<file path="src/rtl/noc_xbar_router.sv">
`default_nettype none
// ============================================================================
// Module   : noc_xbar_router
// Purpose  : 5-port mesh NoC router (NI, N, S, E, W). Each input has a FIFO,
//            heads are XY-routed, each output has a round-robin arbiter that
//            loads a registered valid/ready output stage.
//            Optional build macro ROUTER_STATS_EN: saturating per-output
//            delivered-packet counters on o_stats (tied to 0 otherwise).
// Revision : 1.0 - initial release
// ============================================================================
module noc_xbar_router #(
    parameter int GRID_ROWS          = 4,
    parameter int GRID_COLS          = 4,
    parameter int PACKET_WIDTH       = 8,
    parameter int ROW_LSB            = 2,
    parameter int COL_LSB            = 0,
    parameter int FIFO_ADDRESS_WIDTH = 2,
    parameter int ROUTER_ROW         = 0,
    parameter int ROUTER_COL         = 0,
    parameter int STATS_W            = 16
) (
    input  logic                         i_clk,
    input  logic                         i_arst_n,
    input  logic [4:0][PACKET_WIDTH-1:0] i_inData,
    input  logic [4:0]                   i_inValid,
    output logic [4:0]                   o_inReady,
    output logic [4:0][PACKET_WIDTH-1:0] o_outData,
    output logic [4:0]                   o_outValid,
    input  logic [4:0]                   i_outReady,
    output logic [4:0]                   o_drop,
    output logic [4:0][STATS_W-1:0]      o_stats
);

    localparam int c_ROW_W = $clog2(GRID_ROWS);
    localparam int c_COL_W = $clog2(GRID_COLS);
    localparam int c_AW    = FIFO_ADDRESS_WIDTH;
    localparam int c_DEPTH = 2 ** FIFO_ADDRESS_WIDTH;

    localparam logic [c_ROW_W-1:0] c_MY_ROW = c_ROW_W'(ROUTER_ROW);
    localparam logic [c_COL_W-1:0] c_MY_COL = c_COL_W'(ROUTER_COL);

    localparam logic [2:0] c_P_NI = 3'd0;
    localparam logic [2:0] c_P_N  = 3'd1;
    localparam logic [2:0] c_P_S  = 3'd2;
    localparam logic [2:0] c_P_E  = 3'd3;
    localparam logic [2:0] c_P_W  = 3'd4;

    // Bit p set when output port p physically exists at this mesh position.
    localparam logic [4:0] c_PORT_EXISTS = {
        (ROUTER_COL != 0),
        (ROUTER_COL != GRID_COLS - 1),
        (ROUTER_ROW != GRID_ROWS - 1),
        (ROUTER_ROW != 0),
        1'b1
    };

    // Index (base + off) modulo 5, for base in 0..4 and off in 0..4.
    function automatic logic [2:0] f_wrap(input logic [2:0] base, input int unsigned off);
        logic [3:0] s;
        s = {1'b0, base} + 4'(off);
        if (s >= 4'd5) begin
            s = s - 4'd5;
        end
        return s[2:0];
    endfunction

    // Input FIFO storage and pointers. The extra pointer bit separates full from empty.
    logic [PACKET_WIDTH-1:0]      r_mem [5][c_DEPTH];
    logic [4:0][c_AW:0]           r_wr_ptr;
    logic [4:0][c_AW:0]           r_wr_vis;  // write pointer as seen by the read side, one cycle late
    logic [4:0][c_AW:0]           r_rd_ptr;

    logic [4:0]                   w_full;
    logic [4:0]                   w_head_vld;
    logic [4:0]                   w_wr;
    logic [4:0]                   w_pop;
    logic [4:0]                   w_drop;
    logic [4:0][PACKET_WIDTH-1:0] w_head;
    logic [4:0][c_ROW_W-1:0]      w_dst_row;
    logic [4:0][c_COL_W-1:0]      w_dst_col;
    logic [4:0][2:0]              w_route;
    logic [4:0][4:0]              w_req;      // [output][input]
    logic [4:0]                   w_can_load;
    logic [4:0]                   w_gnt_vld;
    logic [4:0][2:0]              w_gnt_idx;

    logic [4:0][2:0]              r_ptr;
    logic [4:0]                   r_out_valid;
    logic [4:0][PACKET_WIDTH-1:0] r_out_data;
    logic [4:0]                   r_drop;

    // FIFO status and head-of-line packet per input.
    always_comb begin
        for (int i = 0; i < 5; i++) begin
            w_full[i]     = (r_wr_ptr[i][c_AW] != r_rd_ptr[i][c_AW]) &&
                            (r_wr_ptr[i][c_AW-1:0] == r_rd_ptr[i][c_AW-1:0]);
            w_head_vld[i] = (r_rd_ptr[i] != r_wr_vis[i]);
            w_head[i]     = r_mem[i][r_rd_ptr[i][c_AW-1:0]];
            w_wr[i]       = i_inValid[i] && !w_full[i];
        end
    end

    // XY route of each head; heads aimed at a missing port become drops, others requests.
    always_comb begin
        w_dst_row = '0;
        w_dst_col = '0;
        w_route   = '0;
        w_drop    = '0;
        w_req     = '0;
        for (int i = 0; i < 5; i++) begin
            w_dst_row[i] = w_head[i][ROW_LSB +: c_ROW_W];
            w_dst_col[i] = w_head[i][COL_LSB +: c_COL_W];
            if (w_dst_col[i] > c_MY_COL) begin
                w_route[i] = c_P_E;
            end else if (w_dst_col[i] < c_MY_COL) begin
                w_route[i] = c_P_W;
            end else if (w_dst_row[i] > c_MY_ROW) begin
                w_route[i] = c_P_S;
            end else if (w_dst_row[i] < c_MY_ROW) begin
                w_route[i] = c_P_N;
            end else begin
                w_route[i] = c_P_NI;
            end
            w_drop[i] = w_head_vld[i] && !c_PORT_EXISTS[w_route[i]];
            for (int o = 0; o < 5; o++) begin
                w_req[o][i] = w_head_vld[i] && (w_route[i] == 3'(o)) && c_PORT_EXISTS[o];
            end
        end
    end

    // Round-robin arbiter per output; a grant is only issued when the output stage can load.
    always_comb begin
        w_can_load = '0;
        w_gnt_vld  = '0;
        w_gnt_idx  = r_ptr;
        for (int o = 0; o < 5; o++) begin
            w_can_load[o] = !r_out_valid[o] || i_outReady[o];
            for (int k = 0; k < 5; k++) begin
                if (w_can_load[o] && !w_gnt_vld[o] && w_req[o][f_wrap(r_ptr[o], k)]) begin
                    w_gnt_vld[o] = 1'b1;
                    w_gnt_idx[o] = f_wrap(r_ptr[o], k);
                end
            end
        end
    end

    // An input pops when its head wins an output or is dropped.
    always_comb begin
        w_pop = w_drop;
        for (int o = 0; o < 5; o++) begin
            if (w_gnt_vld[o]) begin
                w_pop[w_gnt_idx[o]] = 1'b1;
            end
        end
    end

    // FIFO storage write; contents need no reset since pointers define validity.
    always_ff @(posedge i_clk) begin
        for (int i = 0; i < 5; i++) begin
            if (w_wr[i]) begin
                r_mem[i][r_wr_ptr[i][c_AW-1:0]] <= i_inData[i];
            end
        end
    end

    // FIFO pointer update; a write becomes readable one cycle after it lands.
    always_ff @(posedge i_clk or negedge i_arst_n) begin
        if (!i_arst_n) begin
            r_wr_ptr <= '0;
            r_wr_vis <= '0;
            r_rd_ptr <= '0;
        end else begin
            for (int i = 0; i < 5; i++) begin
                if (w_wr[i]) begin
                    r_wr_ptr[i] <= r_wr_ptr[i] + 1'b1;
                end
                r_wr_vis[i] <= r_wr_ptr[i];
                if (w_pop[i]) begin
                    r_rd_ptr[i] <= r_rd_ptr[i] + 1'b1;
                end
            end
        end
    end

    // Output registers and arbiter pointers; data is cleared whenever valid drops.
    always_ff @(posedge i_clk or negedge i_arst_n) begin
        if (!i_arst_n) begin
            r_out_valid <= '0;
            r_out_data  <= '0;
            r_ptr       <= '0;
        end else begin
            for (int o = 0; o < 5; o++) begin
                if (w_gnt_vld[o]) begin
                    r_out_valid[o] <= 1'b1;
                    r_out_data[o]  <= w_head[w_gnt_idx[o]];
                    r_ptr[o]       <= f_wrap(w_gnt_idx[o], 1);
                end else if (r_out_valid[o] && i_outReady[o]) begin
                    r_out_valid[o] <= 1'b0;
                    r_out_data[o]  <= '0;
                end
            end
        end
    end

    // One-cycle drop indication for each unroutable head that was discarded.
    always_ff @(posedge i_clk or negedge i_arst_n) begin
        if (!i_arst_n) begin
            r_drop <= '0;
        end else begin
            r_drop <= w_drop;
        end
    end

    assign o_inReady  = ~w_full;
    assign o_outValid = r_out_valid & c_PORT_EXISTS;
    assign o_outData  = r_out_data;
    assign o_drop     = r_drop;

`ifdef ROUTER_STATS_EN
    logic [4:0][STATS_W-1:0] r_stats;

    // Saturating count of completed output handshakes per port.
    always_ff @(posedge i_clk or negedge i_arst_n) begin
        if (!i_arst_n) begin
            r_stats <= '0;
        end else begin
            for (int o = 0; o < 5; o++) begin
                if (o_outValid[o] && i_outReady[o] && (r_stats[o] != {STATS_W{1'b1}})) begin
                    r_stats[o] <= r_stats[o] + 1'b1;
                end
            end
        end
    end

    assign o_stats = r_stats;
`else
    assign o_stats = '0;
`endif

endmodule
`default_nettype wire

</file>
<file path="config.mk">
export PLATFORM = ihp-sg13g2
export DESIGN_NAME = noc_xbar_router
export DESIGN_NICKNAME = d
export VERILOG_FILES = /design/src/rtl/noc_xbar_router.sv
export SDC_FILE = /design/constraint.sdc
export NUM_CORES = 1
export LEC_CHECK = 0
export BUFFER_PORTS_ARGS = -buffer_cell sg13g2_buf_2
export CAP_MARGIN = 5
export CORE_ASPECT_RATIO = 1.2
export CORE_MARGIN = 24
export CORE_UTILIZATION = 30
export DETAILED_ROUTE_END_ITERATION = 7
export PLACE_DENSITY_LB_ADDON = 0.12
export REMOVE_ABC_BUFFERS = 1
export SKIP_CTS_REPAIR_TIMING = 1
export SYNTH_ARGS = -nofsm -noshare
export SYNTH_HDL_FRONTEND = slang
export SYNTH_SLANG_ARGS = --single-unit
</file>
<file path="constraint.sdc">
create_clock -name i_clk -period 2.4 [get_ports i_clk]
set_clock_uncertainty 0.05 [all_clocks]
set_input_delay 0.36 -clock i_clk [delete_from_list [all_inputs] [get_ports i_clk]]
set_output_delay 0.36 -clock i_clk [all_outputs]
set_load 0.005 [all_outputs]
</file>
<file path="ihp-sg13g2_excerpts/config.mk">
# From ihp-sg13g2/config.mk (excerpt)
# The design's config.mk overrides what is set with ?=.
export DONT_USE_CELLS += \
sg13g2_lgcp_1 \
sg13g2_sighold \
sg13g2_slgcp_1 \
sg13g2_dfrbp_2
export IO_PLACER_V ?= Metal2
export IO_PLACER_H ?= Metal3
export MIN_ROUTING_LAYER    ?= Metal2
export MAX_ROUTING_LAYER    ?= Metal5
</file>
<file path="ihp-sg13g2_excerpts/tech.lef">
# From ihp-sg13g2/lef/sg13g2_tech.lef (excerpt)
LAYER Metal1
  TYPE ROUTING ;
  DIRECTION HORIZONTAL ;
  PITCH 0.42 ;
  WIDTH 0.16 ;
END Metal1
LAYER Metal2
  TYPE ROUTING ;
  DIRECTION VERTICAL ;
  PITCH 0.48 ;
  WIDTH 0.20 ;
END Metal2
LAYER Metal3
  TYPE ROUTING ;
  DIRECTION HORIZONTAL ;
  PITCH 0.42 ;
  WIDTH 0.20 ;
END Metal3
LAYER Metal4
  TYPE ROUTING ;
  DIRECTION VERTICAL ;
  PITCH 0.48 ;
  WIDTH 0.20 ;
END Metal4
LAYER Metal5
  TYPE ROUTING ;
  DIRECTION HORIZONTAL ;
  PITCH 0.42 ;
  WIDTH 0.20 ;
END Metal5
# From ihp-sg13g2/lef/sg13g2_stdcell.lef (excerpt)
SITE CoreSite
  CLASS CORE ;
  SIZE 0.48 BY 3.78 ;
END CoreSite
</file>
<file path="ihp-sg13g2_excerpts/setRC.tcl">
# From ihp-sg13g2/setRC.tcl (excerpt)
# Resistance in kohm and capacitance in pF, per um of wire. Final timing uses extracted values instead.
set_layer_rc -layer Metal2 -resistance 2.53519E-03 -capacitance 1.69121E-04
set_layer_rc -layer Metal3 -resistance 1.54329E-03 -capacitance 1.82832E-04
set_layer_rc -layer Metal4 -resistance 6.31424E-04 -capacitance 1.66454E-04
set_layer_rc -layer Metal5 -resistance 6.84051E-04 -capacitance 8.57431E-05
set_wire_rc -signal -resistance 2.07259E-03 -capacitance 1.73072E-04
set_wire_rc -clock -resistance 2.48603E-03 -capacitance 1.44812E-04
</file>
<file path="ihp-sg13g2_excerpts/cells.lib">
/* An excerpt, not the whole library; the values are those that the flow read. It holds, for a
   selection of cell families, the type with the most total area after synthesis (run 1). It also
   covers part of the worst setup path after synthesis (run 1). Delay tables are given for some arcs
   of that path, cut to the rows and columns near its slews and loads. Of an arc's conditions, only
   those that set its delay on the path are kept. Other cells, attributes and tables are omitted. */
/* ihp-sg13g2/lib/sg13g2_stdcell_typ_1p20V_25C.lib */
library (sg13g2_stdcell_typ_1p20V_25C) {
  delay_model : table_lookup;
  capacitive_load_unit (1,pf);
  leakage_power_unit : "1pW";
  time_unit : "1ns";
  voltage_unit : "1V";
  nom_temperature : 25;
  nom_voltage : 1.2;
  operating_conditions (sg13g2_stdcell_typ_1p20V_25C) {
    process : 1;
    temperature : 25;
    voltage : 1.2;
  }
  lu_table_template (TIMING_DELAY_7x7ds1) {
    variable_1 : input_net_transition;
    variable_2 : total_output_net_capacitance;
  }
  cell (sg13g2_a221oi_1) {
    area : 14.5152;
    pin (Y) {
      direction : "output";
      function : "!((A1*A2)+(B1*B2)+C1)";
      timing () {
        related_pin : "B2";
        timing_sense : negative_unate;
        timing_type : combinational;
        when : "(A1 * !A2 * B1 * !C1)";
        cell_fall (TIMING_DELAY_7x7ds1) {
          index_1 ("0.0186, 0.0966");
          index_2 ("0.001, 0.0234, 0.039");
          values ( \
            "0.0498867, 0.144557, 0.208951", \
            "0.0800068, 0.18212, 0.247017" \
          );
        }
      }
    }
    pin (A1) {
      direction : "input";
      capacitance : 0.00296655;
    }
    pin (A2) {
      direction : "input";
      capacitance : 0.00300247;
    }
    pin (B1) {
      direction : "input";
      capacitance : 0.00292453;
    }
    pin (B2) {
      direction : "input";
      capacitance : 0.00302059;
    }
    pin (C1) {
      direction : "input";
      capacitance : 0.0028559;
    }
  }
  cell (sg13g2_and2_1) {
    area : 9.072;
    pin (X) {
      direction : "output";
      function : "(A*B)";
      timing () {
        related_pin : "A";
        timing_sense : positive_unate;
        timing_type : combinational;
        cell_fall (TIMING_DELAY_7x7ds1) {
          index_1 ("0.0186, 0.0966");
          index_2 ("0.001, 0.0234");
          values ( \
            "0.0563805, 0.112298", \
            "0.0899375, 0.147249" \
          );
        }
      }
    }
    pin (A) {
      direction : "input";
      capacitance : 0.00254256;
    }
    pin (B) {
      direction : "input";
      capacitance : 0.00253612;
    }
  }
  cell (sg13g2_buf_1) {
    area : 7.2576;
    cell_leakage_power : 110.317;
    pin (X) {
      direction : "output";
      function : "A";
    }
    pin (A) {
      direction : "input";
      capacitance : 0.00226339;
    }
  }
  cell (sg13g2_dfrbpq_1) {
    area : 48.9888;
    cell_leakage_power : 510.516;
    pin (Q) {
      direction : "output";
      function : "IQ";
      timing () {
        related_pin : "CLK";
        timing_sense : non_unate;
        timing_type : rising_edge;
        cell_rise (TIMING_DELAY_7x7ds1) {
          index_1 ("0.0186, 0.0966");
          index_2 ("0.001, 0.0234");
          values ( \
            "0.156312, 0.221556", \
            "0.193883, 0.259702" \
          );
        }
      }
    }
    pin (CLK) {
      direction : "input";
      capacitance : 0.00276968;
    }
    pin (D) {
      direction : "input";
      capacitance : 0.00141962;
    }
    pin (RESET_B) {
      direction : "input";
      capacitance : 0.00508666;
    }
    ff (IQ,IQN) {
      clear : "RESET_B'";
      clocked_on : "CLK";
      next_state : "D";
    }
  }
  cell (sg13g2_mux2_1) {
    area : 18.144;
    cell_leakage_power : 246.339;
    pin (X) {
      direction : "output";
      function : "(!S*A0)+(S*A1)";
      timing () {
        related_pin : "A1";
        timing_sense : positive_unate;
        timing_type : combinational;
        cell_fall (TIMING_DELAY_7x7ds1) {
          index_1 ("0.0186, 0.0966, 0.174");
          index_2 ("0.001, 0.0234");
          values ( \
            "0.0969935, 0.171768", \
            "0.128675, 0.204437", \
            "0.152699, 0.230586" \
          );
        }
      }
    }
    pin (A0) {
      direction : "input";
      capacitance : 0.00278055;
    }
    pin (A1) {
      direction : "input";
      capacitance : 0.00288461;
    }
    pin (S) {
      direction : "input";
      capacitance : 0.00505031;
    }
  }
  cell (sg13g2_or3_1) {
    area : 12.7008;
    pin (X) {
      direction : "output";
      function : "(A+B+C)";
      timing () {
        related_pin : "B";
        timing_sense : positive_unate;
        timing_type : combinational;
        cell_fall (TIMING_DELAY_7x7ds1) {
          index_1 ("0.0186, 0.0966");
          index_2 ("0.001, 0.0234");
          values ( \
            "0.128107, 0.203094", \
            "0.156272, 0.231527" \
          );
        }
      }
    }
    pin (A) {
      direction : "input";
      capacitance : 0.00259423;
    }
    pin (B) {
      direction : "input";
      capacitance : 0.00252763;
    }
    pin (C) {
      direction : "input";
      capacitance : 0.00240308;
    }
  }
  cell (sg13g2_xnor2_1) {
    area : 14.5152;
    cell_leakage_power : 194.767;
    pin (Y) {
      direction : "output";
      function : "!(A^B)";
    }
    pin (A) {
      direction : "input";
      capacitance : 0.00562179;
    }
    pin (B) {
      direction : "input";
      capacitance : 0.00508831;
    }
  }
}
</file>
Cells and area after synthesis (run 1), for the excerpt's cell types
{ "synth_cells_by_type": {"columns": ["cell_type", "n", "total_area_um2"], "rows": [
  ["dfrbpq_1", 235, 11512.4],
  ["mux2_1", 176, 3193.3],
  ["buf_1", 178, 1291.9],
  ["xnor2_1", 57, 827.4],
  ["a221oi_1", 27, 391.9],
  ["and2_1", 33, 299.4],
  ["or3_1", 8, 101.6],
  ["other types (33)", 696, 8359.4],
  ["total", 1410, 25977.2]
]} }

Slew, load and delay along the worst setup path after synthesis (run 1)
Ideal clock, no wire load.
{ "synth_launch": {"kind": "register -> register", "launch_clock_arrival_ns": 0.0000} }
{ "synth_arcs": {"columns": ["cell_type", "arc", "edges", "in_slew_ns", "load_pF", "cell_delay_ns", "t_out_ns"], "rows": [
  ["dfrbpq_1", "CLK->Q", "rise->rise", 0.0000, 0.0039, 0.1557, 0.1557],
  ["buf_4", "A->X", "rise->rise", 0.0281, 0.0284, 0.0984, 0.2540],
  ["mux4_1", "S0->X", "rise->fall", 0.0454, 0.0108, 0.2439, 0.4979],
  ["or2_1", "A->X", "fall->fall", 0.0624, 0.0026, 0.1138, 0.6117],
  ["buf_2", "A->X", "fall->fall", 0.0275, 0.0114, 0.0792, 0.6908],
  ["or3_1", "B->X", "fall->fall", 0.0310, 0.0026, 0.1379, 0.8287],
  ["buf_2", "A->X", "fall->fall", 0.0332, 0.0149, 0.0865, 0.9152],
  ["mux2_1", "A1->X", "fall->fall", 0.0362, 0.0030, 0.1107, 1.0259],
  ["a221oi_1", "A2->Y", "fall->rise", 0.0357, 0.0039, 0.1508, 1.1766],
  ["buf_4", "A->X", "rise->rise", 0.1207, 0.0273, 0.1438, 1.3204],
  ["a221oi_1", "B2->Y", "rise->fall", 0.0479, 0.0026, 0.0681, 1.3885],
  ["buf_2", "A->X", "fall->fall", 0.0719, 0.0160, 0.1063, 1.4948],
  ["and2_1", "A->X", "fall->fall", 0.0389, 0.0084, 0.0837, 1.5785],
  ["a221oi_1", "C1->Y", "fall->rise", 0.0383, 0.0039, 0.0895, 1.6680],
  ["buf_4", "A->X", "rise->rise", 0.1195, 0.0178, 0.1354, 1.8034],
  ["or2_1", "A->X", "rise->rise", 0.0393, 0.0039, 0.0747, 1.8781],
  ["buf_4", "A->X", "rise->rise", 0.0274, 0.0468, 0.1130, 1.9911],
  ["mux4_1", "S0->X", "rise->fall", 0.0628, 0.0027, 0.2235, 2.2146],
  ["a21o_1", "A1->X", "fall->fall", 0.0377, 0.0014, 0.1006, 2.3151]
]} }
{ "synth_capture": {"arrival_time_ns": 2.3151, "required_time_ns": 2.2311, "slack_ns": -0.0841} }

==> results of run 1 <==
## synth_stat cells, types with 9 or more instances
cell type	number
nand3b_1	13
nand4_1	26
a22oi_1	37
nor4_1	17
nand2b_1	26
or2_1	22
o21ai_1	62
and3_1	19
buf_2	32
and2_1	33
dfrbpq_1	235
xor2_1	9
nor3_1	42
buf_4	19
buf_1	178
a21o_1	21
nand2_1	59
xnor2_1	57
mux4_1	51
inv_1	26
nor2b_1	16
nand3_1	53
a221oi_1	27
a21oi_1	48
mux2_1	176
nor2_1	51
## routing by layer
layer	routed length, um	up-vias
Metal5	0	-
Metal4	1747	0
Metal3	30740	249
Metal2	32400	5722
Metal1	-	6279
## cell usage in the layout, fill, tap and decap left out, types with 5 or more instances in the layout
master | Yosys | final
a21o_1 | 21 | 17
a21oi_1 | 48 | 34
a21oi_2 | 7 | 21
a221oi_1 | 27 | 27
a22oi_1 | 37 | 37
and2_1 | 33 | 30
and3_1 | 19 | 14
and3_2 | 0 | 5
buf_1 | 178 | 409
buf_16 | 3 | 42
buf_2 | 32 | 145
buf_4 | 19 | 20
buf_8 | 6 | 41
dfrbpq_1 | 235 | 231
inv_1 | 26 | 26
mux2_1 | 176 | 176
mux4_1 | 51 | 51
nand2_1 | 59 | 56
nand2b_1 | 26 | 24
nand3_1 | 53 | 53
nand3b_1 | 13 | 13
nand4_1 | 26 | 26
nor2_1 | 51 | 46
nor2_2 | 8 | 13
nor2b_1 | 16 | 14
nor3_1 | 42 | 32
nor3_2 | 1 | 11
nor4_1 | 17 | 11
nor4_2 | 4 | 10
o21ai_1 | 62 | 62
or2_1 | 22 | 19
or3_1 | 8 | 8
or4_1 | 5 | 5
tiehi | 1 | 160
tielo | 1 | 109
xnor2_1 | 57 | 57
xor2_1 | 9 | 9
## flip-flops by register name (all words and copies together), names as in the netlist
signal       count
o_outData       18
r_mem          160
r_wr_ptr        15
r_out_valid      3
r_ptr            9
r_wr_vis        15
r_rd_ptr        15
## layout make-up
cell class,instances,area (um2),share of cell area (%)
Timing Repair Buffer,615,5541,16.53
Sequential cell,235,11520,34.37
Tie cell,269,1952,5.824
Clock buffer,42,1905,5.684
Inverter,28,156.0,0.4655
Multi-Input combinational cell,907,12450,37.13
## per-stage QoR
stage          std cells  utilization, %  TNS, ns  worst slack [ns]  area, um2
2_1_floorplan       1439               -   -17.62           -0.6132      25780
3_3_place_gp        1995           35.96   -12.26           -0.3826      30640
3_5_place_dp        1995           35.96   -13.31           -0.4435      30640
4_1_cts             2037           38.20   -14.15           -0.4629      32540
5_1_grt             2096           39.34   -15.50           -0.4837      33520
6_report            2096           39.34   -9.354           -0.3135      33520
## final timing paths
path / startpoint / end / cells after the start
min reg2reg: r_wr_ptr[5]$_DFFE_PN0P_ / r_wr_vis[5]$_DFF_PN0_ / 0
min: r_wr_ptr[5]$_DFFE_PN0P_ / r_wr_vis[5]$_DFF_PN0_ / 0
max: r_rd_ptr[6]$_DFFE_PN0P_ / r_rd_ptr[1]$_DFFE_PN0P_ / 20
max reg2reg: r_rd_ptr[6]$_DFFE_PN0P_ / r_rd_ptr[1]$_DFFE_PN0P_ / 20
min in group asynchronous: i_arst_n / r_ptr[7]$_DFFE_PN0P_ / 2
max in group asynchronous: i_arst_n / r_wr_vis[2]$_DFF_PN0_ / 3
## worst max-delay path, cell delays in order (launching register included)
cell,delay (ns)
dfrbpq_2,0.23
buf_8,0.10
buf_1,0.09
xnor2_1,0.11
buf_1,0.08
and3_2,0.20
buf_2,0.11
o21ai_1,0.08
a22oi_1,0.16
a21oi_2,0.13
buf_1,0.11
buf_1,0.09
o21ai_1,0.11
or4_1,0.11
nand3_1,0.18
buf_8,0.14
buf_1,0.07
a22oi_1,0.13
buf_2,0.13
a21oi_2,0.07
xor2_1,0.10
## kinds of logic (layout without fill, tap and decap cells)
| logic type | after synthesis | in the layout |
|---|---|---|
| XOR/XNOR | 66 | 66 |
| multiplexers | 227 | 227 |
| flip-flops | 235 | 235 |
| buffers and inverters | 266 | 685 |
| AO/OA/AOI/OAI | 202 | 202 |
| AND/OR/NAND/NOR | 412 | 412 |
| other | 2 | 269 |
==> flow_metrics.py, run 1 <==
metrics = {
    "finish": {
        "drive_gt1_share_pct": 16.03,
        "n_fill_cell": 5350,
        "final_nets": 2147,
        "diodes": 0,
        "syn_to_final_growth_pct": 29.03,
    },
    "routing": {
        "vias": 12250,
        "drt_iter0_drc": 751,
        "ant_nets": 0,
        "wire_per_inst_um": 30.96,
        "drt_wl_total_um": 64880,
        "first_pass_iters": 4,
        "vias_per_cell": 5.844,
        "drc_errors": 0,
    },
    "timing": {
        "hold_viol": 0,
        "setup_ws_ns": -0.3135,
        "setup_violations": 41,
        "finalCritPeriodShare_pct": 113.1,
        "hold_slack_ns": 0.1819,
        "period_needed_ns": 2.714,
        "max_freq_ghz": 0.3685,
        "rsz0062_at_grt": "true",
        "maxSlewHeadroom_pct": 79.95,
        "slew_viol_final": 0,
        "tightest_slew_ns": 0.5028,
        "drv_fanout": 0,
    },
    "floorplan": {
        "taps": 0,
        "die_h_um": 370.4,
        "ioPinCount": 187,
        "die_area_um2": 117300,
        "fp-row-count": 84,
        "die_w_um": 316.6,
        "initial_core_util_pct": 30.49,
        "coreArea_um2": 85200,
    },
    "global_routing": {
        "grt_pass1_wl_um": 93660,
        "grt_antenna_before_repair": 0,
        "grt_use_metal3_pct": 11.92,
        "busiest_layer": "Metal2",
        "grt_start_max_net_pins": 9,
        "metal4_usage_pct": 0.1149,
        "use_metal2_pct": 16.48,
        "grt_pass1_vias": 12470,
        "grt-ovfl-total": 0,
        "track_usage_pct": 7.030,
    },
    "worst_hold_path": {
        "hold_class": "reg -> reg",
    },
    "worst_setup_path": {
        "r2r_setup_slack_ns": -0.31,
        "crit_fanout": 6,
        "critPathLaunchType": "flip-flop",
        "worstSetupEndpointType": "flip-flop",
        "worst-endpoint-required_ns": 2.49,
        "cp.arrival_ns": 2.80,
        "path_class": "reg -> reg",
    },
    "job": {
        "cap_violations": 0,
    },
    "logic_synthesis": {
        "synth_area_um2": 25980,
        "synthCells": 1410,
        "synth_warnings": 2,
        "synth_cell_types": 40,
        "ys_seq_area_share_pct": 44.32,
        "ys_seq_elements": 235,
        "synth_comb_area_leader": "multiplexers",
        "synthXorXnorAreaFrac_pct": 3.688,
        "synth_top_area_share_pct": 44.32,
        "yosys.area_share.simple_pct": 15.03,
        "ys.flop_type": "dfrbpq_1",
        "synth_compound_area_share_pct": 8.313,
        "synth_mux_area_share_pct": 19.77,
        "synth_area_leaders": "dfrbpq_1, mux2_1, mux4_1, buf_1, xnor2_1",
        "yosys.area.top_type": "dfrbpq_1",
        "avgSynthCellArea_um2": 18.42,
    },
    "run_status": {
        "outcome": "finished with violations",
        "violations": "negative setup slack",
    },
    "cts": {
        "cts.sinks": 235,
        "clkLatencyLatePin_ns": 0.27,
        "htreeDepth": 3,
        "root_buffer": "buf_16",
        "cts_tree": "done",
        "cts_buffers": 39,
        "cts_buffer_depth": 3,
        "cts.clk_slew.worst_paths_ns": 0.03,
    },
    "place": {
        "port_buffers": 75,
        "gp_congestion": 0.5479,
        "dp_hpwl_um": 52210,
    },
}
Power of run 1 is not shown: default switching activity piles up to over one toggle a cycle in this logic, so the estimate is an artifact.
==> run 2: changes to the inputs <==
- CORE_ASPECT_RATIO: 1.2 -> unset
- SETUP_SLACK_MARGIN: unset -> 0.15
==> run 2 against run 1 <==
Net effect:
- the run still ends with negative setup slack unresolved
- register-to-register slack improved by 0.02 ns
- maximum frequency is 0.89% higher
- utilization fell by 0.26 points
- worst setup slack gained 0.024 ns
- flip-flop and latch count unchanged
- die area about the same
- routed wire length is 2.0% lower
- via count fell by 1.0%
- final cell count shrank 0.67%
- critical endpoint is now r_rd_ptr[10]$_DFFE_PN0P_
==> flow_metrics.py, run 2 (synthesized netlist as in run 1, its figures left out) <==
metrics = {
    "worst_setup_path": {
        "cp_slowest_cell": "mux4_1",
        "critPathLaunchType": "flip-flop",
        "cp.buffers_inverters": 7,
        "crit_family": "buffers and inverters",
        "worstPathCellList": "buf_8 > mux4_1 > buf_2 > or2_2 > buf_1 > nor4_2 > a221oi_1 > buf_1 > a221oi_1 > buf_2 > nand2_1 > a221oi_1 > a21o_2 > buf_1 > nand2_2 > o21ai_1 > buf_2 > o21ai_1 > xnor2_1",
        "path_class": "reg -> reg",
        "worst-endpoint-required_ns": 2.49,
        "cp.arrival_ns": 2.78,
        "crit_fanout": 5,
        "cpPeakStageDelay_ns": 0.29,
        "worstSetupEndpointType": "flip-flop",
    },
    "routing": {
        "vias": 12130,
        "ant_nets": 0,
        "drt_wl_total_um": 63570,
        "drc_errors": 0,
        "drt_iter0_drc": 767,
        "wire_per_inst_um": 30.53,
        "first_pass_iters": 6,
        "vias_per_cell": 5.825,
    },
    "place": {
        "dp_hpwl_um": 50770,
        "dp.cells": 1955,
        "port_buffers": 75,
        "gp_congestion": 0.5441,
    },
    "finish": {
        "final_cell_mix": "buf_1, dfrbpq_1, mux2_1",
        "final_util_pct": 39.09,
        "final_nets": 2133,
        "diodes": 0,
        "syn_to_final_growth_pct": 28.85,
        "n_fill_cell": 5317,
        "seqCellArea_um2": 11520,
        "largest_reg_flops": 160,
        "drive_gt1_share_pct": 16.09,
        "layout.cells.non_filler": 2082,
        "multi_input_area_um2": 12450,
        "mostFrequentLayoutCell": "buf_1",
    },
    "timing": {
        "period_needed_ns": 2.690,
        "setup_violations": 41,
        "tightest_slew_ns": 0.4925,
        "rsz0062_at_grt": "true",
        "max_freq_ghz": 0.3718,
        "maxSlewHeadroom_pct": 80.36,
        "setup_ws_ns": -0.2895,
        "slew_viol_final": 0,
        "hold_viol": 0,
        "finalCritPeriodShare_pct": 112.1,
        "drv_fanout": 0,
    },
    "floorplan": {
        "coreArea_um2": 85640,
        "taps": 0,
        "fp-row-count": 77,
        "die_area_um2": 117100,
        "ioPinCount": 187,
        "die_w_um": 342.3,
        "initial_core_util_pct": 30.33,
        "die_h_um": 342.3,
    },
    "cts": {
        "cts.sinks": 235,
        "cts_buffers": 39,
        "cts_tree": "done",
        "cts.clk_slew.worst_paths_ns": 0.02,
        "clkLatencyLatePin_ns": 0.27,
        "htreeDepth": 3,
        "cts_buffer_depth": 3,
        "root_buffer": "buf_16",
    },
    "global_routing": {
        "track_usage_pct": 6.904,
        "grt_pass1_vias": 12490,
        "grt_start_max_net_pins": 9,
        "grt_pass1_wl_um": 92810,
        "grt_antenna_before_repair": 0,
        "grt-ovfl-total": 0,
    },
    "run_status": {
        "violations": "negative setup slack",
        "outcome": "finished with violations",
    },
    "job": {
        "cap_violations": 0,
    },
    "worst_hold_path": {
        "hold_class": "reg -> reg",
    },
}
-- run 2: cell count changes in the layout (fill, tap and decap cells not counted), sizes merged --
| cell | before | now |
|---|---|---|
| buf | 657 | 643 |
-- run 2: final cells by class --
class                           count  share of cell area (%)
Tie cell                          269                   5.832
Multi-Input combinational cell    907                   37.18
Timing Repair Buffer              601                   16.40
Clock buffer                       42                   5.691
Sequential cell                   235                   34.42
Inverter                           28                  0.4716
-- run 2: through the flow --
step                area, um2  setup slack (ns)  setup TNS, ns  hold slack [ns]
floorplan               25780           -0.6132         -17.62           0.1693
global placement        30240           -0.4202         -13.81           0.1763
detailed placement      30240           -0.4212         -13.90           0.1814
CTS                     32150           -0.4477         -14.46           0.1804
global route            33470           -0.4675         -15.38           0.1902
finish                  33470           -0.2895         -8.139           0.1803
-- run 2: routing by layer --
layer   GRT usage [%]  routed length [um]  up-vias
Metal5              0                  21        -
Metal4         0.1195                2040        2
Metal3          11.81               30090      281
Metal2          16.09               31420     5581
Metal1              -                   -     6264
-- run 2: path summary, 6_finish.rpt --
path	start	end	slack, ns	cells after the start
setup / recovery	r_rd_ptr[6]$_DFFE_PN0P_	r_rd_ptr[10]$_DFFE_PN0P_	-0.29	19
hold / removal	r_wr_ptr[2]$_DFFE_PN0P_	r_wr_vis[2]$_DFF_PN0_	0.18	0
setup reg to reg	r_rd_ptr[6]$_DFFE_PN0P_	r_rd_ptr[10]$_DFFE_PN0P_	-0.29	19
hold reg to reg	r_wr_ptr[2]$_DFFE_PN0P_	r_wr_vis[2]$_DFF_PN0_	0.18	0
max in group asynchronous	i_arst_n	o_outData[4]$_DFFE_PN0P_	1.25	4
min in group asynchronous	i_arst_n	o_outData[18]$_DFFE_PN0P_	0.44	2
Power of run 2 is left out for the same reason.
==> run 3: changes to the inputs <==
- CELL_PAD_IN_SITES_DETAIL_PLACEMENT: unset -> 1
- CELL_PAD_IN_SITES_GLOBAL_PLACEMENT: unset -> 1
==> run 3 against run 2 <==
Net effect:
- the run still ends with negative setup slack unresolved
- die area did not move
- first-iteration DRC count is 35% lower
- critical path depth did not move
- final cell count up 0.77%
- register-to-register slack lost 0.02 ns
- worst setup slack worse by 0.018 ns
- global-route usage is 0.48 points higher
==> flow_metrics.py, run 3 (synthesized netlist as in run 1, its figures left out) <==
metrics = {
    "worst_setup_path": {
        "worst-endpoint-required_ns": 2.49,
        "path_class": "reg -> reg",
        "startpoint": "r_rd_ptr[9]$_DFFE_PN0P_",
        "worstPathCellList": "buf_8 > mux4_1 > buf_2 > or2_1 > nand3_1 > buf_4 > buf_1 > a22oi_1 > a21o_1 > a221oi_1 > buf_2 > and2_2 > and2_2 > buf_2 > o21ai_1 > buf_1 > nor3_2 > o21ai_1 > xnor2_1",
        "cp_slowest_cell": "mux4_1",
        "cp.arrival_ns": 2.80,
        "cpPeakStageDelay_ns": 0.30,
        "crit_fanout": 6,
        "critPathLaunchType": "flip-flop",
        "cp_common_cell": "buf_2",
        "rr_worst_depth": 19,
        "crit_path_end": "r_rd_ptr[10]$_DFFE_PN0P_",
        "rr_endpoint": "r_rd_ptr[10]$_DFFE_PN0P_",
        "worstSetupEndpointType": "flip-flop",
        "rr_startpoint": "r_rd_ptr[9]$_DFFE_PN0P_",
        "r2r_setup_slack_ns": -0.31,
    },
    "finish": {
        "stdcell_area_um2": 33800,
        "final_nets": 2149,
        "seqCellArea_um2": 11530,
        "mostFrequentLayoutCell": "buf_1",
        "n_fill_cell": 5895,
        "final_cell_mix": "buf_1, dfrbpq_1, mux2_1",
        "diodes": 0,
        "final_util_pct": 39.47,
        "drive_gt1_share_pct": 16.40,
        "largest_reg_flops": 160,
        "syn_to_final_growth_pct": 30.10,
        "multi_input_area_um2": 12460,
    },
    "floorplan": {
        "taps": 0,
        "die_area_um2": 117100,
        "die_h_um": 342.3,
        "die_w_um": 342.3,
        "initial_core_util_pct": 30.33,
        "fp-row-count": 77,
        "coreArea_um2": 85640,
        "ioPinCount": 187,
    },
    "timing": {
        "setup_ws_ns": -0.3076,
        "max_freq_ghz": 0.3693,
        "period_needed_ns": 2.708,
        "finalCritPeriodShare_pct": 112.8,
        "hold_viol": 0,
        "rsz0062_at_grt": "true",
        "slew_viol_final": 0,
        "tightest_slew_ns": 0.5820,
        "drv_fanout": 0,
        "tns_ns": -8.947,
        "setup_violations": 40,
        "maxSlewHeadroom_pct": 76.79,
    },
    "cts": {
        "cts_buffers": 39,
        "cts.clk_slew.worst_paths_ns": 0.03,
        "cts_tree": "done",
        "htreeDepth": 3,
        "cts.sinks": 235,
        "cts_buffer_depth": 3,
        "root_buffer": "buf_16",
        "clkLatencyLatePin_ns": 0.27,
    },
    "place": {
        "dpl_cell_area_um2": 30510,
        "dp_hpwl_um": 55340,
        "gp_congestion": 0.5533,
        "port_buffers": 75,
    },
    "global_routing": {
        "grt-ovfl-total": 0,
        "grt_start_max_net_pins": 9,
        "track_usage_pct": 7.383,
        "grt_pass1_vias": 13130,
        "grt_antenna_before_repair": 0,
        "grt_pass1_wl_um": 99060,
    },
    "routing": {
        "metal4_length_um": 1806,
        "drt_iter0_drc": 501,
        "drt-metal2-wl_um": 35420,
        "vias_per_cell": 5.806,
        "ant_nets": 0,
        "drc_errors": 0,
        "drt_wl_total_um": 68210,
        "wire_per_inst_um": 32.51,
        "wl_metal3_um": 30910,
        "first_pass_iters": 5,
        "vias": 12180,
    },
    "run_status": {
        "violations": "negative setup slack",
        "outcome": "finished with violations",
    },
    "job": {
        "cap_violations": 0,
    },
    "worst_hold_path": {
        "hold_class": "reg -> reg",
    },
}
-- run 3: cell types whose count changed in the layout (fill, tap and decap cells not counted), moves of 3 or more --
| cell | before | now |
|---|---|---|
| or2_1 | 21 | 18 |
| buf_8 | 38 | 45 |
| or2_2 | 1 | 4 |
| nand2_1 | 55 | 51 |
| nor2_1 | 44 | 48 |
| buf_1 | 398 | 409 |
| buf_2 | 144 | 138 |
| nor2_2 | 15 | 11 |
| nand2_2 | 5 | 9 |
-- run 3: final cells by class --
| class | instances | share of cell area (%) |
|---|---|---|
| Multi-Input combinational cell | 907 | 36.86 |
| Sequential cell | 235 | 34.10 |
| Timing Repair Buffer | 617 | 17.16 |
| Tie cell | 269 | 5.776 |
| Clock buffer | 42 | 5.637 |
| Inverter | 28 | 0.4724 |
-- run 3: stage by stage --
stage                     std cells  hold slack, ns  worst slack, ns
after global placement         1989          0.1770          -0.3775
after detailed placement       1989          0.1761          -0.4383
after CTS                      2031          0.1564          -0.4639
final                          2098          0.1688          -0.3076
after floorplan                1439          0.1693          -0.6132
after global routing           2098          0.1678          -0.5204
-- run 3: how the worst min path moves through the flow --
| stage | startpoint | to | slack [ns] | cells past startpoint |
|---|---|---|---|---|
| 2_1_floorplan | r_wr_ptr[11]$_DFFE_PN0P_ | r_wr_vis[11]$_DFF_PN0_ | 0.17 | 0 |
| 3_3_place_gp | r_wr_ptr[5]$_DFFE_PN0P_ | r_wr_vis[5]$_DFF_PN0_ | 0.18 | 0 |
| 3_5_place_dp | r_wr_ptr[14]$_DFFE_PN0P_ | r_wr_vis[14]$_DFF_PN0_ | 0.18 | 0 |
| 4_1_cts | r_wr_ptr[14]$_DFFE_PN0P_ | r_wr_vis[14]$_DFF_PN0_ | 0.16 | 0 |
| 5_1_grt | r_wr_ptr[14]$_DFFE_PN0P_ | r_wr_vis[14]$_DFF_PN0_ | 0.17 | 0 |
| 6_report | r_wr_ptr[14]$_DFFE_PN0P_ | r_wr_vis[14]$_DFF_PN0_ | 0.17 | 0 |
-- run 3: worst max-delay path: cells and delay by family (launching register included) --
family / cells / cell delay (ns)
flip-flops: 1 / 0.19
AND/OR/NAND/NOR: 5 / 0.56
buffers and inverters: 7 / 0.73
AO/OA/AOI/OAI: 5 / 0.66
multiplexers: 1 / 0.30
XOR/XNOR: 1 / 0.10
-- run 3: routing by layer --
metal   track usage [%]  share of wire, %
Metal5                0              0.11
Metal4           0.1810               2.6
Metal2            17.81                52
Metal3            12.10                45
Power of run 3 is left out for the same reason.
